This run uses the IHP SG13G2 PDK with a modified .lib file. The gates' delay, capacitance and power values were changed, so the results differ from those of the original IHP SG13G2. The other PDK files (.lef, .gds, wire RC) are unchanged.

===== config.mk =====
export PLATFORM = ihp-sg13g2
export DESIGN_NAME = mux_4x1_seq
export DESIGN_NICKNAME = d
export VERILOG_FILES = /design/src/rtl/mux_pkg.sv /design/src/rtl/mux_4x1.sv /design/src/rtl/mux_4x1_seq.sv
export SDC_FILE = /design/constraint.sdc
export NUM_CORES = 1
export LEC_CHECK = 0
export BUFFER_PORTS_ARGS = -buffer_cell sg13g2_buf_2
export CELL_PAD_IN_SITES_DETAIL_PLACEMENT = 1
export CELL_PAD_IN_SITES_GLOBAL_PLACEMENT = 2
export CORE_AREA = 20 20 83 86
export CTS_CLUSTER_SIZE = 8
export DETAILED_ROUTE_END_ITERATION = 10
export DIE_AREA = 0 0 103 106
export LIB_FILES = /design/modified/sg13g2_stdcell_typ_1p20V_25C.lib
export PLACE_DENSITY = 0.57
export REMOVE_ABC_BUFFERS = 1
export SYNTH_ARGS = -nofsm -noshare
export SYNTH_HDL_FRONTEND = slang
export SYNTH_SLANG_ARGS = --single-unit

===== constraint.sdc =====
create_clock -name clk_i -period 1.1 [get_ports clk_i]
set_input_delay 0 -clock clk_i [delete_from_list [all_inputs] [get_ports clk_i]]
set_output_delay 0 -clock clk_i [all_outputs]
set_load 0.05 [all_outputs]

===== src/rtl/mux_pkg.sv =====
// mux_pkg: shared scan-FSM states and channel sizing for the sequential 4:1 mux scanner.
package mux_pkg;
  localparam int N_CH = 4;
  localparam int SEL_W = 2;
  typedef enum logic [1:0] {IDLE, SHIFT, GAP} state_e;
endpackage


===== src/rtl/mux_4x1.sv =====
// mux_4x1: combinational 4:1 bit select; only built when MUX_SEQ_ECHO_CHECK_EN is defined,
// since the scanner uses it solely to form the expected echo bit.
`ifdef MUX_SEQ_ECHO_CHECK_EN
module mux_4x1
  import mux_pkg::*;
(
  input  logic [N_CH-1:0]  array_i,
  input  logic [SEL_W-1:0] sel_i,
  output logic             out_o
);
  assign out_o = array_i[sel_i];
endmodule
`endif


===== src/rtl/mux_4x1_seq.sv =====
// mux_4x1_seq: latches a 4-bit word and scans it bit by bit through a downstream 4:1 mux.
// Optional echo check of mux_out_i enabled by MUX_SEQ_ECHO_CHECK_EN.
module mux_4x1_seq
  import mux_pkg::*;
#(
  parameter int unsigned GAP_CYCLES = 0,
  parameter bit          MSB_FIRST  = 0
) (
  input  logic             clk_i,
  input  logic             rst_i,
  input  logic [N_CH-1:0]  data_i,
  input  logic             valid_i,
  output logic             ready_o,
  output logic [N_CH-1:0]  array_o,
  output logic [SEL_W-1:0] sel_o,
  output logic             bit_valid_o,
  output logic             last_o,
  output logic             busy_o,
  input  logic             mux_out_i,
  output logic             err_o
);
  localparam logic [SEL_W-1:0] FIRST = MSB_FIRST ? SEL_W'(N_CH - 1) : '0;
  localparam logic [SEL_W-1:0] LAST = MSB_FIRST ? '0 : SEL_W'(N_CH - 1);
  localparam logic [3:0] GAP_LOAD = (GAP_CYCLES == 0) ? 4'd0 : 4'(GAP_CYCLES - 1);
  state_e state_q, state_d;
  logic [N_CH-1:0] array_q, array_d;
  logic [SEL_W-1:0] sel_q, sel_d, sel_step;
  logic [3:0] gap_q, gap_d;
  logic is_last;
  assign sel_step = MSB_FIRST ? sel_q - SEL_W'(1) : sel_q + SEL_W'(1);
  assign is_last = sel_q == LAST;
  always_comb begin
    state_d = state_q;
    array_d = array_q;
    sel_d = sel_q;
    gap_d = gap_q;
    case (state_q)
      IDLE: if (valid_i) begin
        state_d = SHIFT;
        array_d = data_i;
        sel_d = FIRST;
      end
      SHIFT: if (is_last) state_d = IDLE;
      else if (GAP_CYCLES == 0) sel_d = sel_step;
      else begin
        state_d = GAP;
        gap_d = GAP_LOAD;
      end
      GAP: if (gap_q == 4'd0) begin
        state_d = SHIFT;
        sel_d = sel_step;
      end else gap_d = gap_q - 4'd1;
      default: state_d = IDLE;
    endcase
  end
  always_ff @(posedge clk_i or posedge rst_i) begin
    if (rst_i) begin
      state_q <= IDLE;
      array_q <= '0;
      sel_q <= '0;
      gap_q <= '0;
    end else begin
      state_q <= state_d;
      array_q <= array_d;
      sel_q <= sel_d;
      gap_q <= gap_d;
    end
  end
  assign ready_o = state_q == IDLE;
  assign busy_o = !ready_o;
  assign bit_valid_o = state_q == SHIFT;
  assign last_o = bit_valid_o && is_last;
  assign array_o = array_q;
  assign sel_o = sel_q;
`ifdef MUX_SEQ_ECHO_CHECK_EN
  logic exp_bit, err_q;
  mux_4x1 u_mux (
    .array_i(array_q),
    .sel_i  (sel_q),
    .out_o  (exp_bit)
  );
  always_ff @(posedge clk_i or posedge rst_i) begin
    if (rst_i) err_q <= 1'b0;
    else err_q <= err_q | (bit_valid_o && (mux_out_i != exp_bit));
  end
  assign err_o = err_q;
`else
  logic unused_mux;
  assign unused_mux = mux_out_i;
  assign err_o = 1'b0;
`endif
endmodule


===== ihp-sg13g2_excerpts/config.mk =====
# From ihp-sg13g2/config.mk (excerpt)
# The design's config.mk overrides what is set with ?=.
export DONT_USE_CELLS += \
sg13g2_lgcp_1 \
sg13g2_sighold \
sg13g2_slgcp_1 \
sg13g2_dfrbp_2
export MIN_ROUTING_LAYER    ?= Metal2
export MAX_ROUTING_LAYER    ?= Metal5

===== ihp-sg13g2_excerpts/tech.lef =====
# From ihp-sg13g2/lef/sg13g2_tech.lef (excerpt)
LAYER Metal2
  TYPE ROUTING ;
  DIRECTION VERTICAL ;
  PITCH 0.48 ;
  WIDTH 0.20 ;
END Metal2
LAYER Metal3
  TYPE ROUTING ;
  DIRECTION HORIZONTAL ;
  PITCH 0.42 ;
  WIDTH 0.20 ;
END Metal3
LAYER Metal4
  TYPE ROUTING ;
  DIRECTION VERTICAL ;
  PITCH 0.48 ;
  WIDTH 0.20 ;
END Metal4
LAYER Metal5
  TYPE ROUTING ;
  DIRECTION HORIZONTAL ;
  PITCH 0.42 ;
  WIDTH 0.20 ;
END Metal5
# From ihp-sg13g2/lef/sg13g2_stdcell.lef (excerpt)
SITE CoreSite
  CLASS CORE ;
  SIZE 0.48 BY 3.78 ;
END CoreSite

===== ihp-sg13g2_excerpts/setRC.tcl =====
# From ihp-sg13g2/setRC.tcl (excerpt)
# kohm/um and pF/um, for estimates until the routed wires are extracted.
set_layer_rc -layer Metal2 -resistance 2.53519E-03 -capacitance 1.69121E-04
set_layer_rc -layer Metal3 -resistance 1.54329E-03 -capacitance 1.82832E-04
set_layer_rc -layer Metal4 -resistance 6.31424E-04 -capacitance 1.66454E-04
set_layer_rc -layer Metal5 -resistance 6.84051E-04 -capacitance 8.57431E-05
set_wire_rc -signal -resistance 2.07259E-03 -capacitance 1.73072E-04
set_wire_rc -clock -resistance 2.48603E-03 -capacitance 1.44812E-04

===== ihp-sg13g2_excerpts/modified/cells.lib =====
/* Modified .lib (not the original IHP SG13G2 values) */
/* Excerpt of the modified library that the flow read. Cells: for some kinds of gate, the type with
   the most total area after synthesis of run 1. It also covers part of the worst setup path after
   synthesis of run 1. Delay tables are given for some arcs of that path, cut to the rows and
   columns near its slews and loads. Of an arc's conditions, only those that set its delay on the
   path are kept. Further tables are examples, with their first few index points only. Other cells,
   attributes and tables are omitted. */
/* /design/modified/sg13g2_stdcell_typ_1p20V_25C.lib (modified) */
library (sg13g2_stdcell_typ_1p20V_25C) {
  delay_model : table_lookup;
  capacitive_load_unit (1,pf);
  leakage_power_unit : "1pW";
  time_unit : "1ns";
  voltage_unit : "1V";
  input_threshold_pct_fall : 50;
  input_threshold_pct_rise : 50;
  nom_voltage : 1.2;
  output_threshold_pct_fall : 50;
  output_threshold_pct_rise : 50;
  slew_lower_threshold_pct_fall : 20;
  slew_lower_threshold_pct_rise : 20;
  slew_upper_threshold_pct_fall : 80;
  slew_upper_threshold_pct_rise : 80;
  power_lut_template (POWER_7x7ds1) {
    variable_1 : input_transition_time;
    variable_2 : total_output_net_capacitance;
  }
  lu_table_template (TIMING_DELAY_7x7ds1) {
    variable_1 : input_net_transition;
    variable_2 : total_output_net_capacitance;
  }
  power_lut_template (passive_POWER_7x1ds1) {
    variable_1 : input_transition_time;
  }
  cell (sg13g2_a22oi_1) {
    area : 10.8486;
    cell_leakage_power : 111.092;
    pin (Y) {
      direction : "output";
      function : "!((A1*A2)+(B1*B2))";
      timing () {
        related_pin : "B2";
        timing_sense : negative_unate;
        timing_type : combinational;
        when : "(A1 * !A2)";
        cell_rise (TIMING_DELAY_7x7ds1) {
          index_1 ("0.3294, 0.6408, 1.263");
          index_2 ("0.001, 0.0234, 0.039");
          values ( \
            "0.209372, 0.549157, 0.725734", \
            "0.266488, 0.711363, 0.926919", \
            "0.338387, 0.933484, 1.21126" \
          );
        }
      }
    }
    pin (A1) {
      direction : "input";
      capacitance : 0.00288636;
    }
    pin (A2) {
      direction : "input";
      capacitance : 0.00287899;
    }
    pin (B1) {
      direction : "input";
      capacitance : 0.00282522;
    }
    pin (B2) {
      direction : "input";
      capacitance : 0.00280431;
    }
  }
  cell (sg13g2_and2_1) {
    area : 9.072;
    cell_leakage_power : 125.225;
    pin (X) {
      direction : "output";
      function : "(A*B)";
      timing () {
        related_pin : "A";
        timing_sense : positive_unate;
        timing_type : combinational;
        cell_rise (TIMING_DELAY_7x7ds1) {
          index_1 ("0.0186, 0.0966, 0.174");
          index_2 ("0.001, 0.0234");
          values ( \
            "0.0815459, 0.166151", \
            "0.121139, 0.206941", \
            "0.147122, 0.23394" \
          );
        }
      }
    }
    pin (A) {
      direction : "input";
      capacitance : 0.00249171;
    }
    pin (B) {
      direction : "input";
      capacitance : 0.0024854;
    }
  }
  cell (sg13g2_buf_1) {
    area : 7.2576;
    cell_leakage_power : 52.9522;
    pin (X) {
      direction : "output";
      function : "A";
      timing () {
        related_pin : "A";
        timing_sense : positive_unate;
        timing_type : combinational;
        cell_rise (TIMING_DELAY_7x7ds1) {
          index_1 ("0.0186, 0.0966");
          index_2 ("0.001, 0.0234");
          values ( \
            "0.0899586, 0.20872", \
            "0.150183, 0.270103" \
          );
        }
      }
    }
    pin (A) {
      direction : "input";
      capacitance : 0.00269343;
    }
  }
  cell (sg13g2_dfrbpq_1) {
    area : 48.9888;
    cell_leakage_power : 229.732;
    pin (Q) {
      direction : "output";
      function : "IQ";
      timing () {
        related_pin : "CLK";
        timing_sense : non_unate;
        timing_type : rising_edge;
        cell_rise (TIMING_DELAY_7x7ds1) {
          index_1 ("0.0186, 0.0966");
          index_2 ("0.039, 0.0648, 0.108");
          values ( \
            "0.389362, 0.495011, 0.670737", \
            "0.445607, 0.55073, 0.726572" \
          );
        }
      }
    }
    pin (CLK) {
      direction : "input";
      capacitance : 0.00265889;
      internal_power () {
        rise_power (passive_POWER_7x1ds1) {
          index_1 ("0.0186, 0.0966");
          values ( \
            "0.0164597, 0.0158841" \
          );
        }
      }
    }
    pin (D) {
      direction : "input";
      capacitance : 0.00136284;
    }
    pin (RESET_B) {
      direction : "input";
      capacitance : 0.00488319;
    }
    ff (IQ,IQN) {
      clear : "RESET_B'";
      clocked_on : "CLK";
      next_state : "D";
    }
  }
  cell (sg13g2_inv_1) {
    area : 5.4432;
    cell_leakage_power : 44.1022;
    pin (Y) {
      direction : "output";
      function : "!(A)";
      timing () {
        related_pin : "A";
        timing_sense : negative_unate;
        timing_type : combinational;
        cell_fall (TIMING_DELAY_7x7ds1) {
          index_1 ("0.174, 0.3294, 0.6408");
          index_2 ("0.039, 0.0648");
          values ( \
            "0.31976, 0.423569", \
            "0.423732, 0.549717", \
            "0.579439, 0.746009" \
          );
        }
      }
      internal_power () {
        related_pin : "A";
        rise_power (POWER_7x7ds1) {
          index_1 ("0.0186, 0.0966, 0.174");
          index_2 ("0.001, 0.0234, 0.039");
          values ( \
            "0.00249013, 0.00320215, 0.00319236", \
            "0.00248939, 0.00280579, 0.00293152", \
            "0.0027903, 0.00271445, 0.00279039" \
          );
        }
      }
    }
    pin (A) {
      direction : "input";
      capacitance : 0.00341227;
    }
  }
  cell (sg13g2_mux2_1) {
    area : 18.144;
    cell_leakage_power : 174.901;
    pin (X) {
      direction : "output";
      function : "(!S*A0)+(S*A1)";
      timing () {
        related_pin : "A0";
        timing_sense : positive_unate;
        timing_type : combinational;
        cell_rise (TIMING_DELAY_7x7ds1) {
          index_1 ("0.0186, 0.0966, 0.174");
          index_2 ("0.001, 0.0234");
          values ( \
            "0.104979, 0.198819", \
            "0.152169, 0.246451", \
            "0.184282, 0.27975" \
          );
        }
      }
      internal_power () {
        related_pin : "S";
        rise_power (POWER_7x7ds1) {
          index_1 ("0.0186, 0.0966, 0.174");
          index_2 ("0.001, 0.0234, 0.039");
          values ( \
            "0.0134336, 0.0139969, 0.0140376", \
            "0.0132984, 0.0138332, 0.0139196", \
            "0.0132523, 0.0136822, 0.0137734" \
          );
        }
      }
    }
    pin (A0) {
      direction : "input";
      capacitance : 0.0030308;
    }
    pin (A1) {
      direction : "input";
      capacitance : 0.00314422;
    }
    pin (S) {
      direction : "input";
      capacitance : 0.00550484;
    }
  }
  cell (sg13g2_nand2b_1) {
    area : 9.072;
    cell_leakage_power : 56.5919;
    pin (Y) {
      direction : "output";
      function : "!(!A_N*B)";
      timing () {
        related_pin : "A_N";
        timing_sense : positive_unate;
        timing_type : combinational;
        cell_rise (TIMING_DELAY_7x7ds1) {
          index_1 ("0.0186, 0.0966");
          index_2 ("0.001, 0.0234");
          values ( \
            "0.0593825, 0.134022", \
            "0.0974029, 0.172693" \
          );
        }
      }
    }
    pin (A_N) {
      direction : "input";
      capacitance : 0.00197312;
    }
    pin (B) {
      direction : "input";
      capacitance : 0.00266233;
    }
  }
  cell (sg13g2_nor2b_2) {
    area : 12.7008;
    cell_leakage_power : 137.99;
    pin (Y) {
      direction : "output";
      function : "!(A+!B_N)";
      timing () {
        related_pin : "A";
        timing_sense : negative_unate;
        timing_type : combinational;
        cell_rise (TIMING_DELAY_7x7ds1) {
          index_1 ("0.0186, 0.0966, 0.174");
          index_2 ("0.001, 0.0468");
          values ( \
            "0.0445468, 0.242031", \
            "0.0743927, 0.293252", \
            "0.0894696, 0.341942" \
          );
        }
      }
    }
    pin (A) {
      direction : "input";
      capacitance : 0.0048209;
    }
    pin (B_N) {
      direction : "input";
      capacitance : 0.0022784;
    }
  }
  cell (sg13g2_tielo) {
    area : 7.2576;
    cell_leakage_power : 35.2873;
    pin (L_LO) {
      direction : "output";
      function : "0";
    }
  }
}

(results with the modified .lib)
==> The excerpt's cells in the synthesized netlist of run 1 <==
{ "synth_cell_usage": {"columns": ["cell_type", "n", "total_area_um2"], "rows": [
  ["dfrbpq_1", 7, 342.9],
  ["mux2_1", 4, 72.6],
  ["inv_1", 4, 21.8],
  ["a22oi_1", 2, 21.7],
  ["and2_1", 2, 18.1],
  ["buf_1", 2, 14.5],
  ["nor2b_2", 1, 12.7],
  ["nand2b_1", 1, 9.1],
  ["tielo", 1, 7.3],
  ["types not in the excerpt (2)", 2, 16.3],
  ["all cells", 26, 537.0]
]} }

==> Slew, load and delay along the worst setup path after synthesis of run 1 <==
OpenSTA, ideal clock, no wires.
{ "synth_launch": {"path_type": "register to register", "launch_clock_arrival_ns": 0.0000} }
{ "synth_path_arcs": {"columns": ["cell_type", "pins", "edges", "input_slew_ns", "fanout", "load_cap_pF", "arc_delay_ns", "t_out_ns"], "rows": [
  ["dfrbpq_1", "CLK->Q", "rise->rise", 0.0000, 6, 0.0664, 0.4883, 0.4883],
  ["inv_1", "A->Y", "rise->fall", 0.4051, 3, 0.0556, 0.5493, 1.0376],
  ["a22oi_1", "B2->Y", "fall->rise", 0.4098, 1, 0.0014, 0.2299, 1.2675]
]} }
{ "synth_capture": {"arrival_ns": 1.2675, "required_ns": 0.8499, "setup_slack_ns": -0.4176} }

(results with the modified .lib)
==> results of run 1 <==
-- worst min-delay path, delay by kind of cell --
family	cells	cell delay [ns]
buf+inv	2	0.18
compound gates	1	0.12
-- area by class of cell --
| type | count | area (sq um) |
|---|---|---|
| inverter | 4 | 21.8 |
| fill | 290 | 2960 |
| timing repair buffer | 22 | 254 |
| multi-input combinational | 12 | 151 |
| sequential | 7 | 347 |
| clock buffer | 4 | 34.5 |
| tie | 1 | 7.26 |
-- where the power goes --
group,switching (mW),total (mW),internal [mW]
clock,0.0608,0.156,0.0952
sequential,0.0592,0.828,0.769
combinational,0.424,0.779,0.355
total,0.544,1.76,1.22
-- registers in the layout, summed over array words and instances (netlist names) --
signal,cells
array_o,4
sel_o,2
state_q,1
-- metrics by stage --
step                setup WS [ns]  power [mW]  utilization [%]
finish                    -0.0122        1.76             21.6
global placement           0.0526        1.50             17.7
detailed placement         0.0447        1.50             17.7
CTS                       -0.0294        1.74             21.2
global route               -0.117        1.83             21.6
floorplan                  -0.797        1.27                -
-- kinds of logic after synthesis --
group | Yosys count | synth area share [%]
AO/OA/AOI/OAI | 3 | 5.73
multiplexers | 4 | 13.5
buffers and inverters | 6 | 6.76
flip-flops | 7 | 63.9
AND/OR/NAND/NOR | 5 | 8.79
other | 1 | 1.35
-- how the worst max path moves through the flow --
| stage | startpoint | to | slack (ns) | depth (start not counted) |
|---|---|---|---|---|
| 5_1_grt | state_q[0]$_DFFE_PP0P_ | last_o | -0.12 | 3 |
| 3_5_place_dp | state_q[0]$_DFFE_PP0P_ | array_o[3]$_DFFE_PP0P_ | 0.04 | 2 |
| 4_1_cts | state_q[0]$_DFFE_PP0P_ | busy_o | -0.03 | 2 |
| 6_report | state_q[0]$_DFFE_PP0P_ | last_o | -0.01 | 3 |
| 3_3_place_gp | state_q[0]$_DFFE_PP0P_ | array_o[0]$_DFFE_PP0P_ | 0.05 | 2 |
| 2_1_floorplan | state_q[0]$_DFFE_PP0P_ | sel_o[0]$_DFFE_PP0P_ | -0.80 | 2 |
-- per-layer routing --
metal / part of all wire [%] / up-vias / track usage (%)
Metal4: 0 / 0 / 0
Metal5: 0 / - / 0
Metal3: 43 / 0 / 2.90
Metal1: - / 134 / -
Metal2: 57 / 113 / 4.92
-- Yosys cell counts --
library cell     n
sg13g2_inv_1     4
sg13g2_a21oi_1   1
sg13g2_tielo     1
sg13g2_and2_1    2
sg13g2_mux2_1    4
sg13g2_nor2_1    1
sg13g2_buf_1     2
sg13g2_nand2b_1  1
sg13g2_a22oi_1   2
sg13g2_dfrbpq_1  7
sg13g2_nor2b_2   1
-- timing repair --
item                                    CTS  global route
pin swaps                                 1             1
setup buffers                             2             0
resized for setup                         4             2
hold buffers                              4             0
endpoints found under the hold margin     4             0
endpoints found under the setup margin    2             5
==> out/summary.md, run 1 <==
* setup timing — failing checks
* 87.5% — Max-Slew Margin vs Limit
* 112 nW — total leakage power
* 19 — number of primary I/O pins
* state_q[0]$_DFFE_PP0P_ — worst hold path endpoint
* valid_i — hold wc startpoint
* 282 — via count of the first global-routing pass
* sg13g2_dfrbpq_2 — slowest cell on the critical path
* 17 x sg13g2_buf_2, 5 x sg13g2_dfrbpq_1, 4 x sg13g2_mux2_1, 4 x sg13g2_inv_1, 4 x sg13g2_dlygate4sd3_1 — commonest cells after routing, fill and taps aside
* built — CTS tree
* 0 — n_taps
* 63.9% — sequential-to-total area share from yosys stat
* 3770 sq um — Core Area
* 51.7% — P&R area growth vs syn
* 10900 sq um — DIE AREA
* 0 — Max Cap Viol
* 24 — Starting DRT DRC Count
* sg13g2_dfrbpq_1 64%, sg13g2_mux2_1 14%, sg13g2_inv_1 4.1% — cell types occupying the most area after synthesis
* 40 — # placed instances
* 101% — Tcrit/Tclk final
* 5 — Max Fanout on Critical Path
* 815 sq um — post-route standard cell area excluding fillers
* 0 — max-fanout violation count
* 1 — number of buffer and inverter stages on the critical path
* 537 sq um — total standard cell area after synthesis
* primary input to flop — min-delay worst type
* state_q[0]$_DFFE_PP0P_ — reg2reg start
* yes — setup repair after global routing missed its margin
* 668 sq um — instance area after placement
* 3 — cell count of the worst reg-to-reg path
* flip-flops — dominant delay contributor by cell family on the critical path
* 899 MHz — Fmax achieved
* 16 — number of core rows
* -0.0308 ns — accumulated negative setup slack
* sel_o[0]$_DFFE_PP0P_ — endpoint of the worst-slack reg-to-reg timing path
* 3300 uV — VDD IR max
* 0.30 ns — clock insertion delay at the later pin of the skew report
* 0 — initial antenna violation count
* 2160 nW/um^2 — power per cell area
* 0.314 ns — actual transition at the worst max-transition pin
* 0.08 ns — slack of the worst reg-to-reg path
* finished with violations — result of the run
* 14.2% — starting utilization of the core area
* 1260 um — Final Routed Wirelength
* 2 — detailed-routing iteration count for the pre-antenna-repair pass
* 16 — number of buffers added on ports
* 0.00723 ns — Worst Clk Skew
* 1 — maximum level of the CTS H-tree
* 1.11 ns — final critical delay including setup and external delays
* 63.9% — area share of the largest cell type after synthesis
* 106 um — die span in y
* 0 — number of antenna cells inserted
* 714 um — Metal2 Routed Length
* 0.09 ns — Worst-path clk slew
* sg13g2_buf_2 — Clk Tree Root Cell
* 0 — Congestion Overflow GR
* 20.7 sq um — Avg Synthesized Cell Area
* 50 — final instance count without filler cells
* 3 — count of final setup violators
* 0 um — Metal4 wire len
* 0 — DRC violations left
* 0.34 ns — maximum single-stage delay on the critical path
* flop to output port — Critical Setup Path Class
* 0.473 — global placement routability congestion
* sg13g2_buf_2 — most common cell after layout, fill and taps aside
* 44.0% — fraction of layout cells with a size suffix above 1
* 103 um — Die X-Extent
* 0 — max-slew violation total from the final report
* 3 — clock buffer count from CTS
* 7 — number of flip-flops and latches in the synthesized netlist
* 0 — final number of hold-violating endpoints
* 8 — pin count of the biggest net entering global routing
* -0.0122 ns — final worst-path setup slack
* 0 — DRT antenna net count
* 1.88% — GRT Total Usage
* sg13g2_dfrbpq_1 — top cell type by total area after synthesis
* 59 — nets
* 3 — hold-critical path depth
* 1940 um — global-route wire length before repair
* 26 — Syn Inst Count
* 2 — deepest clock path buffer count
* 25.2 um — average wire per cell in the routed design
* flop — CP startpoint kind
* 1.10 ns — Data required, critical path
* and2_1 > and2_1 > buf_8 — cell breakdown of the critical path
* 7 — total number of clock tree sinks
* 1 — Yosys warning count
* 11 — distinct cell type count of the synthesized netlist
* output port — type of destination of the critical path
* 546 um — Routed Metal3 length
* 247 — total number of vias
* 1.11 ns — data arrival time of the critical path
* 4.94 — Via density
* sg13g2_and2_1 — most frequent cell on the critical path
* 0.0495 ns — worst slack on hold paths
Note: power is estimated with default switching activity, not from simulation.
==> inputs of run 2 (changes only) <==
==> constraint.sdc (replaced) <==
create_clock -name clk_i -period 1.4 [get_ports clk_i]
set_input_delay 0 -clock clk_i [delete_from_list [all_inputs] [get_ports clk_i]]
set_output_delay 0 -clock clk_i [all_outputs]
set_load 0.05 [all_outputs]
(results with the modified .lib)
==> out/summary.md, run 2 (synthesis results as in run 1) <==
* flop — CP startpoint kind
* 1.40 ns — Data required, critical path, +0.30 ns
* state_q[0]$_DFFE_PP0P_ — worst hold path endpoint
* 343 sq um — area of all sequential standard cells, -1.0%
* 7 — total number of clock tree sinks, unchanged
* flop to output port — Critical Setup Path Class
* 3 — hold-critical path depth, unchanged
* sg13g2_buf_2 — most common cell after layout, fill and taps aside
* no — setup repair after global routing missed its margin
* finished, final reports clean — result of the run
* 3770 sq um — Core Area, unchanged
* 14 — Starting DRT DRC Count, -42%
* 0.00623 ns — Worst Clk Skew, -0.00100 ns
* 0.322 ns — actual transition at the worst max-transition pin, +0.00776 ns
* primary input to flop — min-delay worst type
* 103 um — Die X-Extent, unchanged
* state_q[0]$_DFFE_PP0P_ — critical path launch point
* 795 MHz — Fmax achieved
* 0.09 ns — Worst-path clk slew, about the same
* 57 — nets, -3.4%
* 41.7% — fraction of layout cells with a size suffix above 1, -2.3 points
* 8 — pin count of the biggest net entering global routing, unchanged
* 0 — number of post-CTS setup repair buffers, -2
* 5.10% — Metal2 usage, +0.18 points
* 0 — DRT antenna net count, unchanged
* 19 — number of primary I/O pins, unchanged
* 0.0479 ns — worst slack on hold paths, -0.00155 ns
* sg13g2_buf_2 — Clk Tree Root Cell
* 2 — detailed-routing iteration count for the pre-antenna-repair pass, unchanged
* 245 — total number of vias, -0.81%
* 19 x sg13g2_buf_2, 7 x sg13g2_dfrbpq_1, 4 x sg13g2_mux2_1, 4 x sg13g2_inv_1, 4 x sg13g2_dlygate4sd3_1 — commonest cells after routing, fill and taps aside
* 0 — Congestion Overflow GR, unchanged
* and2_1 > and2_1 > buf_2 — cell breakdown of the critical path
* 1860 um — global-route wire length before repair, -4.1%
* 26.5 um — average wire per cell in the routed design, +5.1%
* sg13g2_dfrbpq_1 — slowest cell on the critical path
* 40 — # placed instances, unchanged
* array_o[3]$_DFFE_PP0P_ — endpoint of the worst-slack reg-to-reg timing path
* 291 — Filler cells, +0.34%
* output port — type of destination of the critical path
* 10900 sq um — DIE AREA, unchanged
* 0 — initial antenna violation count, unchanged
* 2.67% — Metal3 track demand over resource in global routing, -0.23 points
* 1.85% — GRT Total Usage, -0.029 points
* 1680 nW/um^2 — power per cell area, -22%
* 3 — clock buffer count from CTS, unchanged
* 1.26 ns — data arrival time of the critical path, +0.15 ns
* 0 ns — accumulated negative setup slack, +0.0308 ns
* 0.34 ns — slack of the worst reg-to-reg path, +0.26 ns
* 106 um — die span in y, unchanged
* 16 — number of core rows, unchanged
* 0.39 ns — maximum single-stage delay on the critical path, +0.05 ns
* flip-flops — dominant delay contributor by cell family on the critical path
* 0.473 — global placement routability congestion, about the same
* 0.413 mW — switching power, -24%
* state_q[0]$_DFFE_PP0P_ — reg2reg start
* 0.30 ns — clock insertion delay at the later pin of the skew report, about the same
* built — CTS tree
* 1040 um — sum of net half-perimeters after detailed placement
* 0.879 mW — internal power, -28%
* 0 — max-slew violation total from the final report, unchanged
* Metal2 — busiest metal layer after global routing
* 32.0% — switching part of the total power, +1.1 points
* 0 — DRC violations left, unchanged
* 0 — final number of hold-violating endpoints, unchanged
* 1 — maximum level of the CTS H-tree, unchanged
* 3880 uV — VDD IR max, +18%
* 89.8% — Tcrit/Tclk final
* 50.0% — share of total power in sequential cells, +3.0 points
* 151 sq um — area of the multi-input gates, unchanged
* 0 — Max Cap Viol, unchanged
* 6 — Max Fanout on Critical Path, +1
* 2 — deepest clock path buffer count, unchanged
* 16 — number of buffers added on ports, unchanged
* 0 — count of final setup violators, -3
* 87.2% — Max-Slew Margin vs Limit, -0.31 points
* 0 — n_taps, unchanged
* 5.10 — Via density, +3.3%
* 1.26 ns — final critical delay including setup and external delays
* valid_i — hold wc startpoint
* 0% — Metal4 track demand over resource in global routing, unchanged
* 0 — max-fanout violation count, unchanged
* 4 — Largest register FFs, unchanged
* 40.6% — part of the power in combinational logic, -3.6 points
* 1 — number of buffer and inverter stages on the critical path, unchanged
* 271 — via count of the first global-routing pass, -3.9%
* 2 — cell count of the worst reg-to-reg path, -1
* 9.4% — part of the total power dissipated in the clock network, +0.5 points
* 48 — final instance count without filler cells, -4.0%
* 14.2% — starting utilization of the core area, unchanged
* 0 — number of antenna cells inserted, unchanged
* 113 nW — total leakage power, +1.3%
* sg13g2_and2_1 — most frequent cell on the critical path
* 1270 um — Final Routed Wirelength, +0.87%
* 42.9% — P&R area growth vs syn
run 2: cell types whose count changed in the layout (fill, tap and decap cells not counted):
cell             before  now
sg13g2_buf_2         17   19
sg13g2_buf_8          2    0
sg13g2_buf_1          3    1
sg13g2_dfrbpq_1       5    7
sg13g2_dfrbpq_2       2    0
run 2: worst max-delay path by stage:
| stage | endpoint | slack (ns) | depth (start not counted) |
|---|---|---|---|
| global placement | array_o[0]$_DFFE_PP0P_ | 0.35 | 2 |
| CTS | last_o | 0.12 | 3 |
| floorplan | sel_o[0]$_DFFE_PP0P_ | -0.50 | 2 |
| finish | last_o | 0.14 | 3 |
| detailed placement | array_o[3]$_DFFE_PP0P_ | 0.35 | 2 |
| global route | last_o | 0.02 | 3 |
run 2: worst register-to-register path, delay by kind of cell, from the launching register on:
family	cells	stage delay (ns)
muxes	1	0.29
and+or+nand+nor	1	0.24
DFF	1	0.37
run 2: power groups by stage:
| stage | Sequential [mW] | Combinational, mW | Clock (mW) |
|---|---|---|---|
| 2_1_floorplan | 0.830 | 0.169 | 0 |
| 4_1_cts | 0.648 | 0.534 | 0.124 |
| 5_1_grt | 0.653 | 0.556 | 0.136 |
| 6_report | 0.646 | 0.525 | 0.122 |
| 3_3_place_gp | 0.656 | 0.522 | 0 |
| 3_5_place_dp | 0.658 | 0.524 | 0 |
run 2: per-stage QoR:
stage	utilization, %	total power, mW	cell area, sq um	worst slack (ns)
after floorplan	-	1.00	523	-0.497
after global placement	17.7	1.18	668	0.352
after detailed placement	17.7	1.18	668	0.347
after CTS	20.3	1.31	767	0.121
after global routing	20.3	1.34	767	0.0248
final	20.3	1.29	767	0.143
run 2: area by class of cell:
cell class / count / area share [%]
clock buffers: 4 / 4.49
repair buffers: 20 / 27.4
multi-input cells: 12 / 19.6
inverters: 4 / 2.84
tie cells: 1 / 0.946
flip-flops and latches: 7 / 44.7
run 2: layer usage:
| metal | vias to the layer above | routed length, um |
|---|---|---|
| Metal4 | 0 | 0 |
| Metal5 | - | 0 |
| Metal1 | 130 | - |
| Metal2 | 115 | 734 |
| Metal3 | 0 | 537 |
run 2: repair_timing:
item	4_1_cts	5_1_grt
gates resized for setup	0	0
endpoints found under the hold margin	4	0
hold buffers	4	0
==> inputs of run 3 (changes only) <==
--- a/config.mk
+++ b/config.mk
@@ -15,6 +15,7 @@
 export LIB_FILES = /design/modified/sg13g2_stdcell_typ_1p20V_25C.lib
 export PLACE_DENSITY = 0.57
 export REMOVE_ABC_BUFFERS = 1
+export SETUP_SLACK_MARGIN = 0.5
 export SYNTH_ARGS = -nofsm -noshare
 export SYNTH_HDL_FRONTEND = slang
 export SYNTH_SLANG_ARGS = --single-unit
(results with the modified .lib)
==> out/summary.md, run 3 (synthesis results as in run 1) <==
* finished, final reports clean — result of the run
* 0.30 ns — clock insertion delay at the later pin of the skew report, about the same
* 0.473 — global placement routability congestion, unchanged
* primary input to flop — min-delay worst type
* 10900 sq um — DIE AREA, unchanged
* flop to output port — Critical Setup Path Class
* 291 — via count of the first global-routing pass, +7.4%
* 0 — Congestion Overflow GR, unchanged
* 0.326 ns — actual transition at the worst max-transition pin, +0.00395 ns
* 2000 um — global-route wire length before repair, +7.3%
* 60.8% — fraction of layout cells with a size suffix above 1, +19 points
* 19 — number of primary I/O pins, unchanged
* 1.95% — GRT Total Usage, +0.096 points
* 0 — max-slew violation total from the final report, unchanged
* sg13g2_buf_2 — Clk Tree Root Cell
* 278 — Filler cells, -4.5%
* 103 um — Die X-Extent, unchanged
* state_q[0]$_DFFE_PP0P_ — worst hold path endpoint
* 14.2% — starting utilization of the core area, unchanged
* 251 — total number of vias, +2.4%
* 25.4% — share of the core filled with cells in the final layout, +5.1 points
* 1750 nW/um^2 — power per cell area, +4.2%
* 106 um — die span in y, unchanged
* 0.00703 ns — Worst Clk Skew, +0.000806 ns
* 4 — Max Fanout on Critical Path, -2
* 0.280 ns — final worst-path setup slack, +0.138 ns
* sg13g2_buf_2 — most common cell after layout, fill and taps aside
* 0 — Max Cap Viol, unchanged
* 3 — clock buffer count from CTS, unchanged
* 26.2 um — average wire per cell in the routed design, -1.1%
* 80.0% — Tcrit/Tclk final, -9.8 points
* flop — CP startpoint kind
* 0 — count of final setup violators, unchanged
* 6 — Starting DRT DRC Count, -8
* 0.0449 ns — worst slack on hold paths, -0.00306 ns
* 87.0% — Max-Slew Margin vs Limit, -0.16 points
* 0 — number of antenna cells inserted, unchanged
* 1040 um — sum of net half-perimeters after detailed placement, unchanged
* yes — setup repair after global routing missed its margin
* 0.347 ns — worst slack at placement, unchanged
* 4 — Largest register FFs, unchanged
* output port — type of destination of the critical path
* 1.40 ns — Data required, critical path, about the same
* 3 — hold-critical path depth, unchanged
* 1.12 ns — final critical delay including setup and external delays, -0.138 ns
* 2.70% — Metal3 track demand over resource in global routing, +0.033 points
* 108 nW — total leakage power, -4.3%
* 0 — n_taps, unchanged
* 0.09 ns — Worst-path clk slew, about the same
* 16 — number of core rows, unchanged
* 5.52% — Metal2 usage, +0.41 points
* state_q[0]$_DFFE_PP0P_ — reg2reg start
* 2 — cell count of the worst reg-to-reg path, unchanged
* 60 — nets, +5.3%
* 0 — DRT antenna net count, unchanged
* 3770 sq um — Core Area, unchanged
* 0 — final number of hold-violating endpoints, unchanged
* 2 — detailed-routing iteration count for the pre-antenna-repair pass, unchanged
* 1340 um — Final Routed Wirelength, +5.1%
* valid_i — hold wc startpoint
* 0 — DRC violations left, unchanged
* 960 sq um — post-route standard cell area excluding fillers, +25%
* 0 — max-fanout violation count, unchanged
* 2 — deepest clock path buffer count, unchanged
* 8 — pin count of the biggest net entering global routing, unchanged
* 9510 uV — VDD IR max, +150%
* 1.12 ns — data arrival time of the critical path, -0.14 ns
* 11 x sg13g2_buf_2, 10 x sg13g2_buf_8, 7 x sg13g2_dfrbpq_2 — commonest cells after routing, fill and taps aside
* 0% — Metal4 track demand over resource in global routing, unchanged
* 1 — maximum level of the CTS H-tree, unchanged
* built — CTS tree
* Metal2 — busiest metal layer after global routing
* 668 sq um — instance area after placement, unchanged
* 16 — number of buffers added on ports, unchanged
* 1.68 mW — post-route total power, +30%
* 78.7% — P&R area growth vs syn
* 893 MHz — Fmax achieved, +12%
* 4.92 — Via density, -3.6%
* array_o[3]$_DFFE_PP0P_ — endpoint of the worst-slack reg-to-reg timing path
* 0.39 ns — slack of the worst reg-to-reg path, +0.05 ns
* 7 — total number of clock tree sinks, unchanged
* 0 — initial antenna violation count, unchanged
-- run 3: cell types whose count changed in the layout (fill, tap and decap cells not counted), sizes merged --
cell / previous run / this run
buf: 20 / 23
-- run 3: how the worst max path moves through the flow --
stage / startpoint / endpoint / slack (ns) / cells after the start
after floorplan: state_q[0]$_DFFE_PP0P_ / sel_o[0]$_DFFE_PP0P_ / -0.50 / 2
after global placement: state_q[0]$_DFFE_PP0P_ / array_o[0]$_DFFE_PP0P_ / 0.35 / 2
after detailed placement: state_q[0]$_DFFE_PP0P_ / array_o[3]$_DFFE_PP0P_ / 0.35 / 2
after CTS: state_q[0]$_DFFE_PP0P_ / last_o / 0.27 / 3
after global routing: state_q[0]$_DFFE_PP0P_ / last_o / 0.19 / 3
final: sel_o[0]$_DFFE_PP0P_ / last_o / 0.28 / 3
-- run 3: cell type report --
type | count | area, sq um | share of cell area (%)
multi-input combinational | 12 | 154 | 16.1
clock buffer | 4 | 34.5 | 3.59
inverter | 4 | 27.2 | 2.84
tie | 1 | 7.26 | 0.756
timing repair buffer | 23 | 381 | 39.7
sequential | 7 | 356 | 37.1
-- run 3: through the flow --
step	std cells	TNS [ns]
6_report	51	0
5_1_grt	51	0
4_1_cts	51	0
3_5_place_dp	40	0
3_3_place_gp	40	0
2_1_floorplan	24	-0.967
-- run 3: what timing repair did --
action                                 in CTS  in global routing
hold buffers                                4                  0
pin swaps                                   3                  3
gates resized for setup                    15                 16
setup buffers                               3                  0
endpoints found under the hold margin       4                  0
setup endpoints to repair                  17                 17
-- run 3: power by group --
group / switching, mW / internal [mW]
combinational: 0.347 / 0.520
sequential: 0.0696 / 0.626
clock: 0.0470 / 0.0747
-- run 3: critical path, stage by stage (launching register included) --
cell	delay [ns]
sg13g2_dfrbpq_2	0.35
sg13g2_and2_1	0.15
sg13g2_and2_1	0.14
sg13g2_buf_8	0.18
-- run 3: per-layer routing --
layer   part of all wire (%)  wire, um  up-vias
Metal4                     0         0        0
Metal2                    61       809      115
Metal3                    39       527        0
Metal5                     0         0        -
Metal1                     -         -      136
